File: src/rtl/crc_tx_pkg.sv
// USB CRC-16 TX constants and state type; shared by the generator and its LFSR.
// No timing of its own; no flow control.
package crc_tx_pkg;

    localparam logic [15:0] CRC16_POLY    = 16'h8005;
    localparam logic [15:0] CRC16_INIT    = 16'hFFFF;
    localparam logic [15:0] CRC16_RESIDUE = 16'h800D;

    typedef enum logic [1:0] {
        TX_IDLE = 2'd0,
        TX_DATA = 2'd1,
        TX_CRC  = 2'd2
    } crc_tx_state_t;

endpackage

File: src/rtl/crc16_lfsr.sv
// Serial CRC-16 register: preset, or on enable either absorb din through POLY or shift in a 1.
// Latency 1 cycle from enable to updated remainder; no backpressure, the enable is the strobe.
module crc16_lfsr
    import crc_tx_pkg::*;
#(
    parameter logic [15:0] POLY = CRC16_POLY,
    parameter logic [15:0] INIT = CRC16_INIT
) (
    input  logic        clk,
    input  logic        rst,
    input  logic        preset,
    input  logic        en,
    input  logic        absorb,
    input  logic        din,
    output logic [15:0] crc
);

    logic [15:0] crc_d;
    logic [15:0] crc_q;
    logic        fb;

    always_comb begin
        crc_d = crc_q;
        fb    = din ^ crc_q[15];
        if (preset) begin
            crc_d = INIT;
        end else if (en) begin
            if (absorb) begin
                crc_d = {crc_q[14:0], 1'b0} ^ (fb ? POLY : 16'h0000);
            end else begin
                // Shifting in ones drains the remainder and leaves it back at all-ones.
                crc_d = {crc_q[14:0], 1'b1};
            end
        end
    end

    always_ff @(posedge clk or posedge rst) begin
        if (rst) begin
            crc_q <= INIT;
        end else begin
            crc_q <= crc_d;
        end
    end

    assign crc = crc_q;

endmodule

File: src/rtl/crc_gen_16bit_tx.sv
// USB TX CRC-16: absorbs payload bits on valid strobes, then serializes ~remainder MSB first; remainder updates 1 cycle after strobe.
// No backpressure (strobe-paced, stuff strobes skipped); CRC_TX_SELFCHECK_EN adds a shadow residue check on crc_err.
module crc_gen_16bit_tx
    import crc_tx_pkg::*;
(
    input  logic        clk,
    input  logic        rst,
    input  logic        start,
    input  logic        shift_enable,
    input  logic        bit_stuff_st,
    input  logic        data_bit,
    input  logic        data_done,
    output logic        serial_out,
    output logic        crc_active,
    output logic        crc_done,
    output logic [15:0] crc_value
`ifdef CRC_TX_SELFCHECK_EN
    ,
    output logic        crc_err
`endif
);

    crc_tx_state_t state_d, state_q;
    logic [3:0]    bit_cnt_d, bit_cnt_q;
    logic          vs;
    logic          in_pkt;
    logic          last_bit;
    logic          lfsr_en;

    assign vs       = shift_enable & ~bit_stuff_st;
    assign in_pkt   = (state_q == TX_DATA) || (state_q == TX_CRC);
    assign last_bit = (state_q == TX_CRC) && vs && (bit_cnt_q == 4'd15);
    // A start on the same strobe presets instead of absorbing the bit.
    assign lfsr_en  = vs && in_pkt && !start;

    always_comb begin
        state_d   = state_q;
        bit_cnt_d = bit_cnt_q;
        if (start) begin
            state_d   = TX_DATA;
            bit_cnt_d = 4'd0;
        end else begin
            case (state_q)
                TX_DATA: begin
                    if (data_done) begin
                        state_d = TX_CRC;
                    end
                end
                TX_CRC: begin
                    if (vs) begin
                        bit_cnt_d = bit_cnt_q + 4'd1;
                        if (bit_cnt_q == 4'd15) begin
                            state_d   = TX_IDLE;
                            bit_cnt_d = 4'd0;
                        end
                    end
                end
                default: begin
                    state_d = TX_IDLE;
                end
            endcase
        end
    end

    always_ff @(posedge clk or posedge rst) begin
        if (rst) begin
            state_q   <= TX_IDLE;
            bit_cnt_q <= 4'd0;
        end else begin
            state_q   <= state_d;
            bit_cnt_q <= bit_cnt_d;
        end
    end

    crc16_lfsr #(
        .POLY (CRC16_POLY),
        .INIT (CRC16_INIT)
    ) u_crc (
        .clk    (clk),
        .rst    (rst),
        .preset (start),
        .en     (lfsr_en),
        .absorb (state_q == TX_DATA),
        .din    (data_bit),
        .crc    (crc_value)
    );

    assign serial_out = (state_q == TX_CRC) ? ~crc_value[15] : data_bit;
    assign crc_active = (state_q == TX_CRC);
    assign crc_done   = last_bit && !start;

`ifdef CRC_TX_SELFCHECK_EN
    logic [15:0] shadow_crc;
    logic        done_d, done_q;

    // Shadow sees the wire, CRC included, so a clean packet lands on the fixed residue.
    crc16_lfsr #(
        .POLY (CRC16_POLY),
        .INIT (CRC16_INIT)
    ) u_shadow (
        .clk    (clk),
        .rst    (rst),
        .preset (start),
        .en     (lfsr_en),
        .absorb (1'b1),
        .din    (serial_out),
        .crc    (shadow_crc)
    );

    always_comb begin
        done_d = crc_done;
    end

    always_ff @(posedge clk or posedge rst) begin
        if (rst) begin
            done_q <= 1'b0;
        end else begin
            done_q <= done_d;
        end
    end

    assign crc_err = done_q && (shadow_crc != CRC16_RESIDUE);
`endif

endmodule

File: config.mk
export PLATFORM = asap7
export DESIGN_NAME = crc_gen_16bit_tx
export DESIGN_NICKNAME = d
export VERILOG_FILES = /design/src/rtl/crc_tx_pkg.sv /design/src/rtl/crc16_lfsr.sv /design/src/rtl/crc_gen_16bit_tx.sv
export SDC_FILE = /design/constraint.sdc
export NUM_CORES = 1
export LEC_CHECK = 0
export BUFFER_PORTS_ARGS = -buffer_cell BUFx2_ASAP7_75t_R
export CORE_MARGIN = 1
export CORE_UTILIZATION = 60
export CORNER = BC
export DETAILED_ROUTE_END_ITERATION = 10
export PLACE_DENSITY = 0.92
export SLEW_MARGIN = 15
export SYNTH_ARGS = -nofsm -noshare
export SYNTH_HDL_FRONTEND = slang
export SYNTH_SLANG_ARGS = --single-unit
File: constraint.sdc
# times in ps, capacitances in fF
create_clock -name clk -period 240 [get_ports clk]
set_input_delay 36 -clock clk [delete_from_list [all_inputs] [get_ports clk]]
set_output_delay 36 -clock clk [all_outputs]
set_load 2 [all_outputs]
==> impl_results.md, run 1 <==
- Nets: 191
- Compound-Gate Fraction of Synth Area: 7.50%
- Design Area, Final: ~22 sq um
- Worst-Skew Late Latency: 35 ps
- Root Driver: BUFx2
- Cell Area, Synth: ~18 sq um
- Core Util, Final: around 76%
- Slew headroom: about four fifths
- First-pass GRT wire length: roughly 530 um
- CTS buffer count: 3
- Core Area: roughly 29 sq um
- Skew final: 3.32 ps
- Flops & latches, synth: 22
- Vias in the first global route: between 1000 and 1500
- Crit path capture type: output pin
- Slowest-stage cell, CP: DFFASRHQNx1
- CTS tree: done
- # setup viols final: 0
- Tcrit/Tclk final: just under 100%
- DR pass1 iterations: 2
- Adder-cell share of the synthesized area: 0%
- Crit Path Class: reg -> out
- Rows: 20
- Final min period: 236 ps
- Leading cell type in the layout, fill and taps excluded: BUFx2
- Setup crit end: crc_done
- Critical Path AT: 200 ps
- Design Power: between 0.2 and 0.3 mW
- DRC errors left: 0
- Req. time, crit path: 204 ps
- Pin count of the biggest net entering global routing: 32
- Share of flip-flops with an asynchronous set or reset: between 90% and 100%
- Critical Path Stages: 5
- Cell Chain, Critical Path: OR3x1 > OR5x1 > OR3x1 > INVx1 > BUFx2
- Largest family of logic cells by synthesized area: simple AND/OR/NAND/NOR gates
- WL/cell: 1.45 um
- Initial Util: 62.1%
- Run status: finished clean
- CP max stage delay: approximately 53 ps
- DRT iter0 DRCs: 40
- Max_cap viols: 0
- Worst r2r src: state_q[0]
- CP Launch Type: register
- Final WL: around 320 um
- CP max FO: 4
- Setup Fix Bufs, Post-CTS: 0
- Post-DP Area: between 20 and 25 sq um
- Die X: 7.52 um
- Antenna cells: 0
- Slew at the pin closest to its max-slew limit: 61.6 ps
- GP Congestion: around 0.5
- R2R Path End: u_crc.crc[2]
- Vias: 1312
- Leak: 12.8 nW
- Syn Inst Count: roughly 140
- Share of cells above drive strength 1: between 30 and 40%
- VDD IR max: ~5.7 mV
- Commonest non-fill, non-tap cells in the layout: BUFx2 (28), INVx1 (23), DFFASRHQNx1 (22), TIEHIx1 (22), NAND2x1 (19)
- Avg Inst Size Synth: between 0.1 and 0.15 sq um
- Post-synth top area share: between 40 and 50%
- Synth area leaders: DFFASRHQNx1 (46%), NAND2x1 (9.1%), AND2x2 (8.6%), OR3x1 (8.1%), INVx1 (5.5%)
- FF-to-FF setup slack: 45 ps
- Worst reg-to-reg path cell count: 6
- P&R area growth vs syn: 21.8%
- Netlist cell types: 26
- HPWL Detailed: 239 um
- All-Layer GR Usage: slightly above 7%
- Top delay family on crit path: simple AND/OR/NAND/NOR gates
- # port buffers: 25
- Clock net sink count: 22
- Longest Clk Path Bufs: 2
- Synth area leader: DFFASRHQNx1
- Crit path buffers/inverters: 2
- Xor and xnor area share after synthesis: around 4.5%
- Die Height: roughly 7.5 um
- Slew Viols, Final: 0
- Reg clk slew, reported paths: 26 ps
- Post-CTS Resized: 0
- Ys Warns: 1
- Antenna Nets Post-Route: 0
- IO Pins: 26
- GRT Residual Overflow: 0
- Die area: 56.6 sq um
- HP Class: in -> reg
- Post-synthesis simple-gate area fraction: 32.4%
- Seq/Total Area, Yosys: about 46%
- Setup crit start: bit_cnt_q[0]
- CP most frequent cell: OR3x1
- Hold Buf Count CTS: 0
- Fin. Hold Viols: 0
- Power per cell area: roughly 12000 nW/um^2
- RSZ-0062 raised after global routing: no
- Top_reg_cell synth: DFFASRHQNx1
- Drt via density: approximately 5.9
- Fmax: 4240 MHz
- Setup TNS Final: 0 ps
- Htree depth: 1
[kinds of logic after synthesis]
kind of cell           count (synthesis)
AO/OA/AOI/OAI                         11
XOR/XNOR                               5
buffers and inverters                 31
flip-flops                            22
other                                  1
AND/OR/NAND/NOR                       66
[final cells by class]
| class | instances | area (sq um) |
|---|---|---|
| inverter | 24 | 1.06 |
| tie | 22 | 0.962 |
| clock buffer | 4 | 0.394 |
| tap | 40 | 1.17 |
| fill | 157 | 7.19 |
| sequential | 22 | 8.34 |
| timing repair buffer | 29 | 2.23 |
| multi-input combinational | 82 | 8.11 |
[worst min-delay path by stage]
stage / from / end / slack [ps] / depth (start not counted)
2_1_floorplan: data_done / state_q[0] / 43 / 2
3_3_place_gp: u_crc.crc[0] / u_crc.crc[0] / 48 / 2
3_5_place_dp: u_crc.crc[0] / u_crc.crc[0] / 49 / 2
4_1_cts: data_done / state_q[0] / 17 / 3
5_1_grt: data_done / state_q[0] / 15 / 3
6_report: data_done / state_q[0] / 18 / 3
[through the flow]
step / hold WS, ps / worst slack (ps) / std cells
after floorplan: 42.8 / 63.1 / 157
after global placement: 48.2 / 49.0 / 218
after detailed placement: 48.6 / 45.4 / 218
after CTS: 16.7 / 2.91 / 222
after global routing: 15.2 / 0.596 / 223
final: 17.7 / 4.25 / 223
[cell usage after synthesis (3+ instances only)]
master and count:
DFFASRHQNx1 22, AO21x1 4, OR4x1 4, INVx1 23, AND3x1 3, OR3x1 17
AND2x2 18, OR5x1 3, NAND2x1 19
[layer usage]
metal	wire, um	up-vias	global-route usage (%)
M4	39	18	2.16
M3	162	103	13.8
M2	104	692	15.8
M6	0	0	0
M5	17	0	3.52
M7	0	-	0
M1	-	499	-
[report_power, final]
| part | switching [mW] | internal, mW | leakage, nW |
|---|---|---|---|
| combinational | 0.0323 | 0.0263 | 9.84 |
| clock | 0.0414 | 0.0358 | 0.283 |
| sequential | 0.00714 | 0.118 | 2.70 |
[state kept, by name, summed over array words and instances (netlist names)]
register / flops
u_crc.crc: 16
bit_cnt_q: 4
state_q: 2
[worst min-delay path: cells and delay by family]
kind / cells / cell delay [ps]
AO/OA/AOI/OAI: 1 / 15
buffers and inverters: 2 / 15
Note: power is estimated with default switching activity, not from simulation.
==> run 2: changes to the inputs <==
--- a/config.mk
+++ b/config.mk
@@ -5,8 +5,8 @@
 export SDC_FILE = /design/constraint.sdc
 export NUM_CORES = 1
 export LEC_CHECK = 0
-export BUFFER_PORTS_ARGS = -buffer_cell BUFx2_ASAP7_75t_R
-export CORE_MARGIN = 1
+export BUFFER_PORTS_ARGS = -buffer_cell BUFx4_ASAP7_75t_R
+export CORE_MARGIN = 2.5
 export CORE_UTILIZATION = 60
 export CORNER = BC
 export DETAILED_ROUTE_END_ITERATION = 10
==> run 2 against run 1 <==
Net effect: global-route usage decreased by 3.1 points; clock skew about the same; die area increased by 96%; combinational power increased by 8.2%; register-to-register slack got worse by 9 ps; core utilization increased by 6.4 points; total power increased by 2.1%; cell area increased by 3.0%; sequential share of layout area decreased by 1.1 points; clock power increased by 1%; largest power group unchanged; highest routed layer unchanged.
==> impl_results.md, run 2 (same netlist as run 1, synthesis figures left out) <==
- Run status: finished clean
- Vias in the first global route: between 1000 and 1500
- CP max stage delay: around 53 ps
- Slew headroom: just over 80%
- Nets: 191
- Launch point of the worst hold path: data_done
- RSZ-0062 raised after global routing: no
- Power per cell area: about 12000 nW/um^2
- Top delay family on crit path: simple AND/OR/NAND/NOR gates
- Initial Util: approximately two thirds
- Area of the multi-input gates: 8.11 sq um
- Crit path capture type: output pin
- Die Height: roughly 11 um
- R2R Path End: u_crc.crc[9]
- GRT Residual Overflow: 0
- Setup TNS Final: 0 ps
- Hold EP: state_q[0]
- DRT iter0 DRCs: 34
- M2 wire length: 116 um
- VDD IR max: roughly 5.9 mV
- M4 WL post-DR: approximately 43 um
- Final min period: 234 ps
- Final WL: approximately 370 um
- Reg clk slew, reported paths: roughly 26 ps
- Req. time, crit path: a little over 200 ps
- Clock net sink count: 22
- M3 wire length: 197 um
- Rows: 19
- Leak: 14.6 nW
- Drt via density: 5.86
- Filler instances: ~130
- CTS tree: done
- CTS buffer count: 3
- Share of cells above drive strength 1: 33.3%
- Slew at the pin closest to its max-slew limit: slightly above 60 ps
- CP Launch Type: register
- CP max FO: 4
- Pin count of the biggest net entering global routing: 23
- Max reg flops: 16
- Hold Buf Count CTS: 0
- Max_cap viols: 0
- Die X: ~11 um
- P&R area growth vs syn: 25.4%
- Hold-critical path depth: 3
- DRC errors left: 0
- Root Driver: BUFx2
- Worst reg-to-reg path cell count: 5
- CP most frequent cell: OR3x1
- Vias: approximately 1300
- Tcrit/Tclk final: a little over nine tenths
- Fin. Hold Viols: 0
- Pre-CTS setup slack: between 40 and 50 ps
- Crit path buffers/inverters: 2
- DR pass1 iterations: 4
- # port buffers: 25
- Design Power: between 0.2 and 0.3 mW
- Slowest-stage cell, CP: DFFASRHQNx1
- Cell Chain, Critical Path: OR3x1 > OR5x1 > OR3x1 > INVx1 > BUFx4
- Worst-Skew Late Latency: 35 ps
- Core Util, Final: around four fifths
- First-pass GRT wire length: just under 600 um
- Skew final: roughly 3.3 ps
- Fmax: roughly 4300 MHz
- Die area: ~110 sq um
- All-Layer GR Usage: 4.05%
- Commonest non-fill, non-tap cells in the layout: BUFx4 (25), INVx1 (23), DFFASRHQNx1 (22), TIEHIx1 (22), NAND2x1 (19)
- Slew Viols, Final: 0
- Final setup margin: between 5 and 6 ps
- Critical Path AT: a little under 200 ps
- GP Congestion: about 0.50
- Worst r2r src: state_q[1]
- Htree depth: 1
- # setup viols final: 0
- HP Class: in -> reg
- Setup crit start: bit_cnt_q[0]
- Crit Path Class: reg -> out
- IO Pins: 26
- Register area: 8.34 sq um
- Core Area: 28.0 sq um
- Leading cell type in the layout, fill and taps excluded: BUFx4
- Post-CTS Resized: 0
- Longest Clk Path Bufs: 2
- Antenna Nets Post-Route: 0
- WL/cell: approximately 1.7 um
- Antenna cells: 0
- HPWL Detailed: roughly 280 um
- FF-to-FF setup slack: between 30 and 40 ps
run 2: worst min-delay path, stage by stage:
cell    delay, ps
BUFx4          15
INVx1           5
AO21x1         16
run 2: routing by layer:
metal / up-vias / part of all wire, % / global-route usage, %
M1: 499 / - / -
M2: 694 / 31 / 7.63
M3: 84 / 53 / 8.34
M4: 18 / 11 / 2.40
M5: 0 / 4.3 / 1.36
M6: 0 / 0 / 0
M7: - / 0 / 0
run 2: worst max path at each step:
stage / slack [ps] / to / depth (start not counted)
floorplan: 63 / crc_done / 4
global placement: 45 / crc_done / 5
finish: 6 / crc_done / 5
CTS: 0.6 / crc_done / 5
detailed placement: 42 / crc_done / 5
global route: 1 / crc_done / 5
run 2: final cells by class:
cell class,instances,area share [%]
inverters,24,4.64
well taps,38,4.83
tie cells,22,4.20
clock buffers,4,1.72
multi-input cells,82,35.3
flip-flops and latches,22,36.4
repair buffers,29,12.9
run 2: what timing repair did:
| item | CTS | global route |
|---|---|---|
| setup endpoints to repair | 1 | 1 |
| setup buffers | 1 | 1 |
| pin swaps | 0 | 1 |
run 2: report_power, final:
group	total (mW)	switching, mW	internal [mW]
clock network	0.0783	0.0425	0.0358
registers	0.125	0.00665	0.118
logic	0.0634	0.0328	0.0306
run 2: through the flow:
step | std cells | hold WS [ps] | area [sq um]
floorplan | 157 | 42.8 | 19.2
finish | 221 | 22.1 | 22.9
detailed placement | 215 | 48.4 | 22.4
global route | 221 | 21.1 | 22.9
CTS | 220 | 21.0 | 22.8
global placement | 215 | 48.0 | 22.4
==> run 3: changes to the inputs <==
--- a/config.mk
+++ b/config.mk
@@ -5,12 +5,13 @@
 export SDC_FILE = /design/constraint.sdc
 export NUM_CORES = 1
 export LEC_CHECK = 0
+export ABC_AREA = 1
 export BUFFER_PORTS_ARGS = -buffer_cell BUFx4_ASAP7_75t_R
 export CORE_MARGIN = 2.5
 export CORE_UTILIZATION = 60
 export CORNER = BC
 export DETAILED_ROUTE_END_ITERATION = 10
-export PLACE_DENSITY = 0.92
+export PLACE_DENSITY = 0.91
 export SLEW_MARGIN = 15
 export SYNTH_ARGS = -nofsm -noshare
 export SYNTH_HDL_FRONTEND = slang
==> run 3 against run 2 <==
Net effect: sequential share of layout area shrank 5.1 points; combinational power grew to 3.1 times the previous value; cell count grew 14%; largest cell class is now multi-input gates.
==> impl_results.md, run 3 <==
- Core Area: around 34 sq um
- CTS buffer count: 3
- Skew final: between 3 and 4 ps
- P&R area growth vs syn: 19.7%
- Netlist cell types: 24
- Tcrit/Tclk final: 92.4%
- Fin. Hold Viols: 0
- Cell Area, Synth: about 22 sq um
- Seq/Total Area, Yosys: between 30% and 40%
- Run status: finished clean
- GRT Residual Overflow: 0
- CP Launch Type: register
- Filler instances: around 170
- Hold Buf Count CTS: 0
- Synth area leaders: DFFASRHQNx1 (37%), NAND2x1 (17%), NAND2x2 (16%), INVx1 (5.3%), AOI21x1 (5.2%)
- Post-route insts no fill: between 200 and 300
- Register area: about 8.3 sq um
- Final setup margin: about 18 ps
- GP Congestion: 0.482
- Crit path capture type: output pin
- Share of cells above drive strength 1: between 20% and 30%
- FF-to-FF setup slack: about 44 ps
- Die Height: 11.1 um
- Hold-critical path depth: 2
- Post-CTS Resized: 0
- Antenna Nets Post-Route: 0
- Die X: between 10 and 15 um
- Reg clk slew, reported paths: around 29 ps
- DRC errors left: 0
- Longest Clk Path Bufs: 2
- Cell Chain, Critical Path: NAND2x1 > NOR2x1 > AND3x1 > BUFx4
- DRT iter0 DRCs: 32
- First-pass GRT wire length: roughly 650 um
- Max_cap viols: 0
- Ys Warns: 1
- HPWL Detailed: between 300 and 400 um
- Pin count of the biggest net entering global routing: 20
- IO Pins: 26
- Max reg flops: 16
- Launch point of the worst hold path: data_done
- # setup viols final: 0
- Synth top cells by count: NAND2x1 (43), INVx1 (27), NAND2x2 (24), DFFASRHQNx1 (22), AOI21x1 (10)
- Hold EP: state_q[0]
- Crit path buffers/inverters: 1
- Rows: 21
- Top-count cell post-synth: NAND2x1
- Initial Util: ~65%
- Pre-CTS setup slack: 49.9 ps
- Die area: roughly 120 sq um
- Worst-Skew Late Latency: 36 ps
- Nets: around 220
- Share of flip-flops with an asynchronous set or reset: 100%
- Antenna cells: 0
- Slew Viols, Final: 0
- Fmax: roughly 4500 MHz
- Final WL: about 390 um
- Slew headroom: between 50% and 60%
- Final min period: approximately 220 ps
- Slowest-stage cell, CP: DFFASRHQNx1
- HP Class: in -> reg
- Vias: 1400
- Avg Inst Size Synth: roughly 0.14 sq um
- Drt via density: ~5.6
- R2R Path End: u_crc.crc[10]
- CTS tree: done
- Top_reg_cell synth: DFFASRHQNx1
- Area of the multi-input gates: 11.7 sq um
- Flops & latches, synth: 22
- Top delay family on crit path: simple AND/OR/NAND/NOR gates
- Setup TNS Final: 0 ps
- Power per cell area: around 17000 nW/um^2
- Placed cell count: around 250
- Syn Inst Count: between 150 and 200
- VDD IR max: about 4.9 mV
- Slew at the pin closest to its max-slew limit: approximately 150 ps
- Setup Fix Bufs, Post-CTS: 0
- Critical Path AT: 186 ps
- Leak: 15.2 nW
- Crit Path Class: reg -> out
- Worst r2r src: state_q[0]
- # port buffers: 25
- CP max stage delay: between 60 and 70 ps
- Design Power: approximately 0.44 mW
- RSZ-0062 raised after global routing: no
- DR pass1 iterations: 2
- Clock net sink count: 22
- Worst reg-to-reg path cell count: 5
- Req. time, crit path: about 200 ps
- Leading cell type in the layout, fill and taps excluded: NAND2x1
- Root Driver: BUFx2
- All-Layer GR Usage: around 4.0%
- CP max FO: 6
- Vias in the first global route: 1390
- Synth area leader: DFFASRHQNx1
- WL/cell: ~1.5 um
- Commonest non-fill, non-tap cells in the layout: NAND2x1 (43), INVx1 (27), BUFx4 (25), NAND2x2 (24)
- Htree depth: 1
- Post-synth top area share: about 37%
## run 3: worst register-to-register path, stage by stage, from the launching register on
cell and delay (ps):
DFFASRHQNx1 60, INVx2 16, NAND2x2 16, AOI21x1 55, NAND2x1 25, NAND2x2 11
## run 3: report_power, final
part | internal, mW | leakage, nW | switching [mW]
Clock | 0.0358 | 0.283 | 0.0428
Sequential | 0.146 | 2.59 | 0.0203
Combinational | 0.0812 | 12.3 | 0.115
## run 3: cell type report
| cell class | count | area share [%] |
|---|---|---|
| timing repair buffer | 27 | 10.2 |
| clock buffer | 4 | 1.47 |
| inverter | 29 | 5.02 |
| tie | 22 | 3.60 |
| multi-input combinational | 106 | 43.9 |
| sequential | 22 | 31.2 |
| tap | 42 | 4.59 |
## run 3: routing by layer
| layer | vias up | track usage [%] | wire (um) |
|---|---|---|---|
| M1 | 554 | - | - |
| M2 | 757 | 8.01 | 128 |
| M3 | 68 | 8.23 | 206 |
| M4 | 21 | 1.89 | 36 |
| M5 | 0 | 1.10 | 16 |
| M6 | 0 | 0 | 0 |
| M7 | - | 0 | 0 |
## run 3: how the worst max path moves through the flow
stage | from | end | slack [ps] | cells after the start
final | state_q[0] | crc_done | 18 | 4
after global routing | state_q[1] | crc_done | 10 | 5
after CTS | state_q[1] | crc_done | 17 | 5
after detailed placement | state_q[1] | u_crc.crc[9] | 50 | 5
after global placement | state_q[1] | u_crc.crc[0] | 52 | 6
after floorplan | state_q[1] | u_crc.crc[10] | 71 | 7
## run 3: kinds of logic (layout without fill, tap and decap cells)
group           after synthesis  count (layout)  share of synthesized area [%]
buf+inv                      35              60                           9.93
other cells                   1              22                          0.196
xor+xnor                      2               2                           1.44
simple gates                 84              84                           40.8
flops                        22              22                           37.4
compound gates               20              20                           10.3
## run 3: metrics by stage
step                      instance area, sq um  util (%)  hold slack (ps)
after floorplan                           23.2         -             31.3
after global placement                    26.3      76.7             48.3
after detailed placement                  26.3      76.7             49.0
after CTS                                 26.7      77.9             6.65
after global routing                      26.7      77.9             5.16
final                                     26.7      77.9             6.90
